--- src/rtl/out_port.sv ---
// Output port for the 8-bit bus CPU: captures OUT bytes into a small FWFT FIFO,
// delivers them over valid/ready and keeps a display copy of the last delivered byte.
module out_port #(
  parameter int DEPTH = 4,
  parameter int WIDTH = 8
) (
  input  logic                       clk,
  input  logic                       rst,
  input  logic                       load,
  input  logic [WIDTH-1:0]           bus,
  output logic                       full,
  output logic [WIDTH-1:0]           out_data,
  output logic                       out_valid,
  input  logic                       out_ready,
  output logic [$clog2(DEPTH):0]     count,
  output logic [WIDTH-1:0]           last_out,
  output logic                       overflow
);

  localparam int AW = $clog2(DEPTH);
  localparam int CW = AW + 1;
  localparam logic [CW-1:0] FULL_CNT = CW'(DEPTH);

  logic [WIDTH-1:0] mem_r [DEPTH];
  logic [AW-1:0]    rd_ptr_r;
  logic [AW-1:0]    wr_ptr_r;
  logic [CW-1:0]    count_r;
  logic [WIDTH-1:0] last_out_r;
  logic             overflow_r;

  logic             empty_s;
  logic             full_s;
  logic             pop_s;
  logic             push_s;
  logic             drop_s;
  logic [CW-1:0]    count_nxt_s;

  // A push is allowed at full only when the head leaves on the same edge.
  always_comb begin
    empty_s = (count_r == {CW{1'b0}});
    full_s  = (count_r == FULL_CNT);
    pop_s   = !empty_s && out_ready;
    push_s  = load && (!full_s || pop_s);
    drop_s  = load && full_s && !pop_s;
  end

  // Occupancy next-state: push and pop together leave it unchanged.
  always_comb begin
    count_nxt_s = count_r;
    case ({push_s, pop_s})
      2'b10:   count_nxt_s = count_r + CW'(1);
      2'b01:   count_nxt_s = count_r - CW'(1);
      default: count_nxt_s = count_r;
    endcase
  end

  // Pointer, occupancy, display and sticky-overflow registers.
  always_ff @(posedge clk) begin
    if (!rst) begin
      rd_ptr_r   <= {AW{1'b0}};
      wr_ptr_r   <= {AW{1'b0}};
      count_r    <= {CW{1'b0}};
      last_out_r <= {WIDTH{1'b0}};
      overflow_r <= 1'b0;
    end else begin
      count_r <= count_nxt_s;
      if (pop_s) begin
        rd_ptr_r   <= rd_ptr_r + AW'(1);
        last_out_r <= mem_r[rd_ptr_r];
      end
      if (push_s) begin
        wr_ptr_r <= wr_ptr_r + AW'(1);
      end
      if (drop_s) begin
        overflow_r <= 1'b1;
      end
    end
  end

  // Storage array; contents are unreachable after reset since count is cleared.
  always_ff @(posedge clk) begin
    if (rst && push_s) begin
      mem_r[wr_ptr_r] <= bus;
    end
  end

  assign full      = full_s;
  assign out_valid = !empty_s;
  assign out_data  = empty_s ? {WIDTH{1'b0}} : mem_r[rd_ptr_r];
  assign count     = count_r;
  assign last_out  = last_out_r;
  assign overflow  = overflow_r;

endmodule

--- config.mk ---
export PLATFORM = ihp-sg13g2
export DESIGN_NAME = out_port
export DESIGN_NICKNAME = d
export VERILOG_FILES = /design/src/rtl/out_port.sv
export SDC_FILE = /design/constraint.sdc
export NUM_CORES = 1
export LEC_CHECK = 0
export BUFFER_PORTS_ARGS = -buffer_cell sg13g2_buf_2
export CAP_MARGIN = 20
export CORE_AREA = 18 18 93 132
export CTS_BUF_LIST = sg13g2_buf_4 sg13g2_buf_8
export CTS_CLUSTER_DIAMETER = 80
export DETAILED_ROUTE_END_ITERATION = 10
export DIE_AREA = 0 0 111 150
export GPL_TIMING_DRIVEN = 0
export HOLD_SLACK_MARGIN = 0.15
export PLACE_DENSITY = 0.85
export SLEW_MARGIN = 20
export SYNTH_ARGS = -nofsm -noshare
export SYNTH_HDL_FRONTEND = slang
export SYNTH_SLANG_ARGS = --single-unit
--- constraint.sdc ---
create_clock -name clk -period 1.2 [get_ports clk]
set_clock_uncertainty 0.1 [all_clocks]
set_input_delay 0.06 -clock clk [delete_from_list [all_inputs] [get_ports clk]]
set_output_delay 0.06 -clock clk [all_outputs]
set_load 0.05 [all_outputs]
==> impl_metrics.py, run 1 <==
metrics = {
    "outcome": {
        "status": "complete, no violations",
    },
    "logic_synthesis": {
        "syn_area_um2": 4260,
        "syn_avg_cell_area_um2": 23.4,
        "post_synth_num_cell_types": 31,
        "yosysWarnings": 1,
        "ys_seq_area_frac": 0.575,
        "synth_seq_cells": 50,
        "synth_cells": 182,
    },
    "power_and_ir_drop": {
        "ir_drop_v": 0.00478,
        "p_int_mw": 3.34,
        "total_power_mw": 4.11,
        "cellPowerDensity_nw_per_um2": 748,
        "swShare": 0.188,
        "comb_power_share": 0.163,
        "seqPwrFrac": 0.680,
        "p_leak_nw": 203,
        "clock_power_share": 0.157,
        "p_sw_mw": 0.773,
    },
    "final_layout": {
        "diodes": 0,
        "fin_cells": 297,
        "drive_above_1_share": 0.242,
        "fin_util": 0.674,
        "synthToLayoutAreaGrowth_pct": 29.0,
        "final_nets": 305,
    },
    "die": {
        "die_h_um": 150,
        "num_rows": 29,
        "die_x_um": 111,
        "io_pins": 34,
        "tap-cell-count": 0,
        "dieArea_um2": 16700,
        "initial_core_util": 0.522,
        "core_um2": 8160,
    },
    "sta": {
        "finalMaxSlewViolations": 0,
        "fin_crit_sh": 0.950,
        "rsz0062_at_grt": "true",
        "worst_pin_slew_ns": 0.236,
        "setup_viol_count_final": 0,
        "fin_hold_ws_ns": 0.194,
        "drv_fanout": 0,
        "worst_slack_ns": 0.0606,
        "fmax_ghz": 0.878,
        "slew_headroom": 0.906,
        "finalHoldViolations": 0,
        "min_period_ns": 1.14,
    },
    "route": {
        "drt-initial-drc-count": 66,
        "wl_metal3_um": 2830,
        "metal4_length_um": 164,
        "totalWireLength_um": 7130,
        "wl_per_cell_um": 24.0,
        "final_antenna_net_count": 0,
        "wl_metal2_um": 4140,
        "via_per_inst": 5.36,
        "post-route-drc-count": 0,
        "num_vias": 1591,
        "dr.pass1.iters": 4,
    },
    "clock_network": {
        "cts_htree_levels": 3,
        "clock_path_buffers": 2,
        "cts_sinks": 50,
        "cts_buffers": 9,
        "cts_tree": "built",
        "insertion_delay_ns": 0.24,
        "clkTransAtPathRegs_ns": 0.05,
        "root_buffer": "buf_4",
    },
    "global_routing": {
        "grtUsageTotal": 0.0645,
        "grt_pass1_vias": 1682,
        "grt_antenna_before_repair": 0,
        "grt_start_max_net_pins": 9,
        "overflow": 0,
        "grt_pass1_wl_um": 11100,
    },
    "placement": {
        "place_inst": 268,
        "post-place-ws_ns": -0.366,
        "gp_congestion": 0.467,
        "portBuffers": 32,
        "dp_hpwl_um": 5310,
    },
    "worst_setup_path": {
        "worstPathRequired_ns": 1.04,
        "crit_buf_inv": 3,
        "critical_path_class": "reg2out",
        "critPathArrivalTime_ns": 0.98,
        "cp-start-kind": "flip-flop",
        "crit_path_end_kind": "primary output",
        "cp_cell_sequence": "buf_8 -> mux4_1 -> inv_1 -> nor2_1 -> buf_4",
        "cp_top_family": "buffers and inverters",
        "critical-path-max-stage-delay_ns": 0.20,
        "cp_slowest_cell": "mux4_1",
        "crit_fanout": 8,
    },
    "job": {
        "maxCapViolCount": 0,
    },
    "worst_hold_path": {
        "worstHoldPathType": "reg2reg",
    },
}
-- area by class of cell --
| type | count | area [µm²] |
|---|---|---|
| buffer | 8 | 140 |
| clock buffer | 9 | 131 |
| clock inverter | 6 | 32.7 |
| fill | 390 | 2660 |
| inverter | 13 | 90.7 |
| multi-input combinational | 108 | 1580 |
| sequential | 50 | 2460 |
| tie | 50 | 363 |
| timing repair buffer | 53 | 702 |
-- power groups by stage --
| stage | logic (mW) | registers [mW] | clock network, mW |
|---|---|---|---|
| finish | 0.669 | 2.80 | 0.645 |
| global route | 0.725 | 2.83 | 0.734 |
| CTS | 0.632 | 2.80 | 0.666 |
| detailed placement | 0.576 | 2.83 | 0 |
| global placement | 0.560 | 2.82 | 0 |
| floorplan | 0.425 | 2.82 | 0 |
-- worst register-to-register path, delay by kind of cell (launching register included) --
| family | cells | stage delay [ns] |
|---|---|---|
| AO/OA/AOI/OAI | 1 | 0.12 |
| buffers and inverters | 1 | 0.11 |
| flip-flops | 1 | 0.23 |
| multiplexers | 1 | 0.16 |
| AND/OR/NAND/NOR | 2 | 0.30 |
-- metrics by stage --
stage	instance area (µm²)	setup TNS [ns]
3_5_place_dp	4950	-8.20
3_3_place_gp	4920	0
4_1_cts	5430	0
2_1_floorplan	4620	0
6_report	5500	0
5_1_grt	5500	-0.0465
-- synth_stat cells (all sizes together) --
| master | count | area share |
|---|---|---|
| dfrbpq | 50 | 0.57 |
| mux2 | 33 | 0.14 |
| nor2 | 15 | 0.026 |
| nand3 | 14 | 0.030 |
| inv | 13 | 0.018 |
| buf | 10 | 0.040 |
| o21ai | 10 | 0.021 |
| mux4 | 8 | 0.072 |
| a21oi | 6 | 0.014 |
| nor2b | 5 | 0.011 |
| xor2 | 3 | 0.010 |
| a21o | 2 | 0.0060 |
| nand2 | 2 | 0.0043 |
| nand4 | 2 | 0.0051 |
| or3 | 2 | 0.0060 |
| a221oi | 1 | 0.0034 |
| and2 | 1 | 0.0021 |
| and3 | 1 | 0.0030 |
| and4 | 1 | 0.0034 |
| nor3 | 1 | 0.0038 |
| tiehi | 1 | 0.0017 |
| xnor2 | 1 | 0.0034 |
-- path summary, 6_finish.rpt --
| kind | startpoint | to | slack [ns] | depth (start not counted) |
|---|---|---|---|---|
| setup / recovery | flip-flop | out_data[5] | 0.06 | 5 |
| hold / removal | last_out[6]$_SDFFE_PN0P_ | last_out[6]$_SDFFE_PN0P_ | 0.19 | 2 |
| setup reg to reg | count[2]$_SDFFE_PN0P_ | mem_r[3][4]$_DFFE_PP_ | 0.07 | 5 |
| hold reg to reg | last_out[6]$_SDFFE_PN0P_ | last_out[6]$_SDFFE_PN0P_ | 0.19 | 2 |
-- logic make-up after synthesis --
logic type                count (synthesis)  share of synthesized area
DFF                                      50                      0.575
and+or+nand+nor                          44                     0.0954
muxes                                    41                      0.212
buffers and inverters                    23                     0.0575
AOI/OAI and AO/OA                        19                     0.0447
xor gates and xnor gates                  4                     0.0136
other                                     1                    0.00170
-- sequential cells by signal, summed over array words and instances (netlist names), named ones only --
| register | count |
|---|---|
| last_out | 8 |
| mem_r | 32 |
| wr_ptr_r | 2 |
| overflow | 1 |
| rd_ptr_r | 2 |
| count | 3 |
-- per-layer routing --
layer   global-route usage  share of wire  up-vias
Metal4                   0          0.023        0
Metal1                   -              -      868
Metal3              0.0862           0.40       27
Metal2               0.186           0.58      696
Metal5                   0              0        -
-- timing repair --
item | 4_1_cts | 5_1_grt
hold buffers | 11 | 0
gates resized for setup | 20 | 18
setup buffers | 3 | 2
hold endpoints to repair | 50 | 0
pin swaps | 4 | 2
setup endpoints to repair | 53 | 37
-- placed cells by master, fill, tap and decap left out, types with 2 or more instances in the layout --
cell type and count:
tiehi 50, dfrbpq_1 45, mux2_1 33, buf_2 25
inv_1 14, nand3_1 14, buf_4 14, buf_8 11
dlygate4sd3_1 11, o21ai_1 10, nor2_1 9, mux4_1 8
buf_1 8, nor2_2 6, a21oi_1 5, dfrbpq_2 5
inv_2 4, xor2_1 3, nor2b_1 3, nor2b_2 2
or3_1 2, nand4_1 2, a21o_1 2
Power figures use the tool's default switching activity.
==> run 2, diff against run 1 <==
--- a/config.mk
+++ b/config.mk
@@ -7,14 +7,16 @@
 export LEC_CHECK = 0
 export BUFFER_PORTS_ARGS = -buffer_cell sg13g2_buf_2
 export CAP_MARGIN = 20
-export CORE_AREA = 18 18 93 132
+export CELL_PAD_IN_SITES_DETAIL_PLACEMENT = 1
+export CELL_PAD_IN_SITES_GLOBAL_PLACEMENT = 2
+export CORE_AREA = 18 18 104 149
 export CTS_BUF_LIST = sg13g2_buf_4 sg13g2_buf_8
 export CTS_CLUSTER_DIAMETER = 80
 export DETAILED_ROUTE_END_ITERATION = 10
-export DIE_AREA = 0 0 111 150
+export DIE_AREA = 0 0 122 167
 export GPL_TIMING_DRIVEN = 0
 export HOLD_SLACK_MARGIN = 0.15
-export PLACE_DENSITY = 0.85
+export PLACE_DENSITY = 0.87
 export SLEW_MARGIN = 20
 export SYNTH_ARGS = -nofsm -noshare
 export SYNTH_HDL_FRONTEND = slang
==> run 2 against run 1 <==
Effect of this change: register-to-register slack barely moved; design area rose by 1.3%; die area rose by 22%; power rose by 0.85%; clock power rose by 3%; clock-buffer cell count did not move; flip-flop and latch count did not move; combinational power rose by 3.9%; utilization fell by 17 points; largest power group unchanged; first-iteration DRC count fell by 26%; global-route usage fell by 1.0 points.
==> impl_metrics.py, run 2 (synthesized netlist as in run 1, its figures left out) <==
metrics = {
    "outcome": {
        "status": "complete, no violations",
    },
    "die": {
        "initial_core_util": 0.388,
        "num_rows": 34,
        "die_h_um": 167,
        "dieArea_um2": 20400,
        "io_pins": 34,
        "core_um2": 11000,
        "tap-cell-count": 0,
        "die_x_um": 122,
    },
    "sta": {
        "worst_pin_slew_ns": 0.233,
        "finalMaxSlewViolations": 0,
        "fin_crit_sh": 0.960,
        "fmax_ghz": 0.868,
        "worst_slack_ns": 0.0480,
        "setup_viol_count_final": 0,
        "min_period_ns": 1.15,
        "slew_headroom": 0.907,
        "drv_fanout": 0,
        "finalHoldViolations": 0,
    },
    "worst_hold_path": {
        "worstHoldPathType": "in2reg",
        "min_from": "out_ready",
        "hold_depth": 5,
        "holdPathEnd": "rd_ptr_r[1]$_SDFFE_PN0P_",
    },
    "global_routing": {
        "grtUsageTotal": 0.0541,
        "grt_pass1_vias": 1754,
        "overflow": 0,
        "grt_pass1_wl_um": 11800,
        "grt_antenna_before_repair": 0,
        "grt_start_max_net_pins": 9,
    },
    "route": {
        "drt-initial-drc-count": 49,
        "num_vias": 1601,
        "dr.pass1.iters": 4,
        "wl_per_cell_um": 25.1,
        "totalWireLength_um": 7540,
        "post-route-drc-count": 0,
        "via_per_inst": 5.34,
        "final_antenna_net_count": 0,
    },
    "placement": {
        "post-place-ws_ns": -0.355,
        "place_inst": 268,
        "dp_hpwl_um": 5500,
        "portBuffers": 32,
        "gp_congestion": 0.460,
    },
    "clock_network": {
        "clock_path_buffers": 2,
        "root_buffer": "buf_4",
        "cts_buffers": 9,
        "insertion_delay_ns": 0.23,
        "clkTransAtPathRegs_ns": 0.05,
        "cts_tree": "built",
        "cts_sinks": 50,
        "cts_htree_levels": 3,
    },
    "worst_setup_path": {
        "r2r_cells": 6,
        "r2r_end": "mem_r[3][6]$_DFFE_PP_",
        "critical_path_class": "in2reg",
        "rr_startpoint": "count[1]$_SDFFE_PN0P_",
        "cp_cell_sequence": "dlygate4sd3_1 -> buf_4 -> inv_2 -> nand2_1 -> dlygate4sd3_1 -> o21ai_1 -> a21oi_1",
        "critical-path-max-stage-delay_ns": 0.38,
        "critPathArrivalTime_ns": 1.17,
        "cp_slowest_cell": "dlygate4sd3_1",
        "cpMostUsedCell": "dlygate4sd3_1",
        "reg2reg_slack_ns": 0.07,
        "crit_fanout": 6,
        "worstPathRequired_ns": 1.22,
        "cp-start-kind": "primary input",
        "crit_path_end_kind": "flip-flop",
    },
    "power_and_ir_drop": {
        "ir_drop_v": 0.00373,
        "cellPowerDensity_nw_per_um2": 745,
        "total_power_mw": 4.15,
        "seqPwrFrac": 0.673,
        "p_sw_mw": 0.791,
        "clock_power_share": 0.160,
        "swShare": 0.191,
        "p_int_mw": 3.36,
        "comb_power_share": 0.167,
        "p_leak_nw": 347,
    },
    "final_layout": {
        "final_nets": 308,
        "drive_above_1_share": 0.247,
        "synthToLayoutAreaGrowth_pct": 30.7,
        "regMostFlops": "mem_r",
        "fin_cells": 300,
        "final_common_cell": "tiehi",
        "largest_register_ffs": 32,
        "diodes": 0,
        "mostFrequentLayoutCells": "tiehi, dfrbpq_1, mux2_1",
    },
    "job": {
        "maxCapViolCount": 0,
    },
}
## run 2: cell type report
| type | instances | area (µm²) |
|---|---|---|
| Fill cell | 713 | 5410 |
| Tie cell | 50 | 363 |
| Buffer | 8 | 171 |
| Multi-Input combinational cell | 108 | 1590 |
| Clock buffer | 9 | 131 |
| Inverter | 13 | 83.5 |
| Timing Repair Buffer | 56 | 744 |
| Sequential cell | 50 | 2460 |
| Clock inverter | 6 | 32.7 |
## run 2: worst max path at each step
stage	startpoint	to	slack (ns)	cells past startpoint
final	load	count[2]$_SDFFE_PN0P_	0.05	7
after global routing	flip-flop	out_data[3]	-0.03	5
after CTS	flip-flop	out_data[2]	-0.005	5
after detailed placement	count[1]$_SDFFE_PN0P_	flip-flop	-0.36	9
after global placement	count[1]$_SDFFE_PN0P_	flip-flop	0.001	6
after floorplan	count[1]$_SDFFE_PN0P_	mem_r[3][0]$_DFFE_PP_	0.01	6
## run 2: critical path: cells and delay by family
family,cells,cell delay (ns)
and+or+nand+nor,1,0.05
AOI/OAI and AO/OA,2,0.18
buffers and inverters,4,0.87
## run 2: through the flow
step | util | cell area (µm²) | hold WS [ns] | TNS [ns]
5_1_grt | 0.507 | 5570 | 0.180 | -0.0282
3_5_place_dp | 0.451 | 4950 | 0.179 | -8.51
3_3_place_gp | 0.448 | 4920 | 0.174 | 0
4_1_cts | 0.494 | 5430 | 0.152 | -0.00458
2_1_floorplan | - | 4620 | 0.0631 | 0
6_report | 0.507 | 5570 | 0.167 | 0
## run 2: per-layer routing
layer	global-route usage	up-vias	wire (µm)
Metal3	0.0682	6	2710
Metal4	0	0	39
Metal1	-	874	-
Metal2	0.156	721	4790
Metal5	0	-	0
## run 2: power by group through the flow
stage | Sequential [mW] | Combinational [mW] | Clock, mW
2_1_floorplan | 2.82 | 0.425 | 0
4_1_cts | 2.79 | 0.641 | 0.681
6_report | 2.79 | 0.695 | 0.662
3_5_place_dp | 2.82 | 0.584 | 0
5_1_grt | 2.82 | 0.753 | 0.740
3_3_place_gp | 2.82 | 0.567 | 0
## run 2: repair_timing
item / CTS / global route
pin swaps: 4 / 4
resized for setup: 19 / 25
hold endpoints to repair: 50 / 0
hold buffers: 12 / 0
setup endpoints to repair: 53 / 51
gates cloned: 0 / 0
setup buffers: 3 / 5
==> run 3, diff against run 2 <==
--- a/config.mk
+++ b/config.mk
@@ -9,14 +9,15 @@
 export CAP_MARGIN = 20
 export CELL_PAD_IN_SITES_DETAIL_PLACEMENT = 1
 export CELL_PAD_IN_SITES_GLOBAL_PLACEMENT = 2
-export CORE_AREA = 18 18 104 149
+export CORE_AREA = 18 18 110 158
 export CTS_BUF_LIST = sg13g2_buf_4 sg13g2_buf_8
 export CTS_CLUSTER_DIAMETER = 80
 export DETAILED_ROUTE_END_ITERATION = 10
-export DIE_AREA = 0 0 122 167
+export DIE_AREA = 0 0 128 176
 export GPL_TIMING_DRIVEN = 0
 export HOLD_SLACK_MARGIN = 0.15
-export PLACE_DENSITY = 0.87
+export PLACE_DENSITY = 0.78
+export SETUP_SLACK_MARGIN = 0.2
 export SLEW_MARGIN = 20
 export SYNTH_ARGS = -nofsm -noshare
 export SYNTH_HDL_FRONTEND = slang
==> run 3 against run 2 <==
Effect of this change: flip-flop and latch count unchanged; register-to-register slack lost 0.03 ns; worst setup slack worse by 0.0041 ns; fmax down 0.35%; power is 2.2% higher.
==> impl_metrics.py, run 3 (synthesized netlist as in run 1, its figures left out) <==
metrics = {
    "sta": {
        "finalHoldViolations": 0,
        "fmax_ghz": 0.865,
        "rsz0062_at_grt": "true",
        "slew_headroom": 0.893,
        "fin_crit_sh": 0.963,
        "setup_viol_count_final": 0,
        "fin_hold_ws_ns": 0.113,
        "drv_fanout": 0,
        "finalMaxSlewViolations": 0,
        "worst_pin_slew_ns": 0.269,
        "fin_setup_tns_ns": 0,
        "min_period_ns": 1.16,
    },
    "worst_setup_path": {
        "cp-start-kind": "flip-flop",
        "cpMostUsedCell": "buf_16",
        "critPathArrivalTime_ns": 1.18,
        "crit_fanout": 8,
        "cp_cell_sequence": "buf_16 -> buf_16 -> nor2_2 -> a21oi_2 -> and4_1 -> buf_8 -> mux2_1",
        "critical-path-max-stage-delay_ns": 0.22,
        "cp_slowest_cell": "dfrbpq_2",
        "crit_path_end_kind": "flip-flop",
        "worstPathRequired_ns": 1.22,
        "critical_path_class": "reg2reg",
    },
    "clock_network": {
        "clkTransAtPathRegs_ns": 0.05,
        "cts_sinks": 50,
        "insertion_delay_ns": 0.24,
        "cts_buffers": 9,
        "cts_tree": "built",
        "clock_path_buffers": 2,
        "cts_htree_levels": 3,
        "root_buffer": "buf_4",
    },
    "final_layout": {
        "fin_cells": 319,
        "final_nets": 327,
        "synthToLayoutAreaGrowth_pct": 38.8,
        "fin_util": 0.474,
        "mostFrequentLayoutCells": "tiehi, dfrbpq_1, mux2_1",
        "drive_above_1_share": 0.276,
        "diodes": 0,
        "regMostFlops": "mem_r",
        "fill_cells": 818,
        "final_common_cell": "tiehi",
        "largest_register_ffs": 32,
    },
    "global_routing": {
        "overflow": 0,
        "grt_start_max_net_pins": 9,
        "grt_pass1_vias": 1845,
        "grtUsageTotal": 0.0529,
        "grt_pass1_wl_um": 12600,
        "grt_antenna_before_repair": 0,
    },
    "power_and_ir_drop": {
        "p_int_mw": 3.41,
        "p_sw_mw": 0.827,
        "ir_drop_v": 0.00540,
        "swShare": 0.195,
        "cellPowerDensity_nw_per_um2": 717,
        "p_leak_nw": 426,
        "comb_power_share": 0.185,
        "seqPwrFrac": 0.658,
        "clock_power_share": 0.157,
    },
    "die": {
        "tap-cell-count": 0,
        "die_x_um": 128,
        "num_rows": 36,
        "die_h_um": 176,
        "initial_core_util": 0.341,
        "io_pins": 34,
        "dieArea_um2": 22500,
        "core_um2": 12500,
    },
    "route": {
        "drt-initial-drc-count": 51,
        "dr.pass1.iters": 4,
        "num_vias": 1670,
        "wl_per_cell_um": 25.8,
        "post-route-drc-count": 0,
        "totalWireLength_um": 8230,
        "via_per_inst": 5.24,
        "final_antenna_net_count": 0,
    },
    "placement": {
        "gp_congestion": 0.459,
        "portBuffers": 32,
        "dp_hpwl_um": 5840,
        "place_inst": 268,
    },
    "outcome": {
        "status": "complete, no violations",
    },
    "worst_hold_path": {
        "worstHoldPathType": "in2reg",
    },
    "job": {
        "maxCapViolCount": 0,
    },
}
run 3: metrics by stage:
| step | cell area (µm²) | worst slack [ns] | power (mW) |
|---|---|---|---|
| finish | 5910 | 0.0439 | 4.24 |
| global route | 5910 | -0.0461 | 4.41 |
| CTS | 5680 | 0.0283 | 4.22 |
| detailed placement | 4960 | -0.252 | 3.42 |
| global placement | 4920 | -0.0330 | 3.40 |
| floorplan | 4630 | 0.0149 | 3.24 |
run 3: critical path, delay by kind of cell, from the launching register on:
family,cells,cell delay [ns]
buf+inv,3,0.24
flops,1,0.22
simple gates,2,0.21
mux,1,0.16
compound gates,1,0.11
run 3: path summary, 6_finish.rpt:
| path | start | to | slack (ns) | cells after the start |
|---|---|---|---|---|
| max | count[1]$_SDFFE_PN0P_ | mem_r[3][4]$_DFFE_PP_ | 0.04 | 7 |
| max reg2reg | count[1]$_SDFFE_PN0P_ | mem_r[3][4]$_DFFE_PP_ | 0.04 | 7 |
| min | load | overflow$_SDFFE_PN0P_ | 0.11 | 4 |
| min reg2reg | overflow$_SDFFE_PN0P_ | overflow$_SDFFE_PN0P_ | 0.19 | 2 |
run 3: power groups by stage:
stage                     clock network (mW)  registers [mW]  logic (mW)
after floorplan                            0            2.82       0.425
after global placement                     0            2.82       0.578
after detailed placement                   0            2.82       0.595
after CTS                              0.690            2.79       0.734
after global routing                   0.752            2.82       0.846
final                                  0.667            2.79       0.783
run 3: area by class of cell:
cell class,count,area [µm²],area share
Sequential cell,50,2460,0.415
Multi-Input combinational cell,108,1600,0.271
Timing Repair Buffer,73,1010,0.170
Tie cell,50,363,0.0613
Buffer,10,225,0.0380
Clock buffer,9,131,0.0221
Inverter,13,98.0,0.0166
Clock inverter,6,32.7,0.00552
run 3: layer usage:
metal / wire [µm] / track usage / share of wire
Metal5: 0 / 0 / 0
Metal4: 139 / 0 / 0.017
Metal3: 3320 / 0.0748 / 0.40
Metal2: 4770 / 0.144 / 0.58
run 3: what timing repair did:
action                                  CTS  global route
endpoints found under the hold margin    49             5
hold buffers                             13             1
pin swaps                                11             3
endpoints found under the setup margin   57            59
setup buffers                            13             9
resized for setup                        44            21
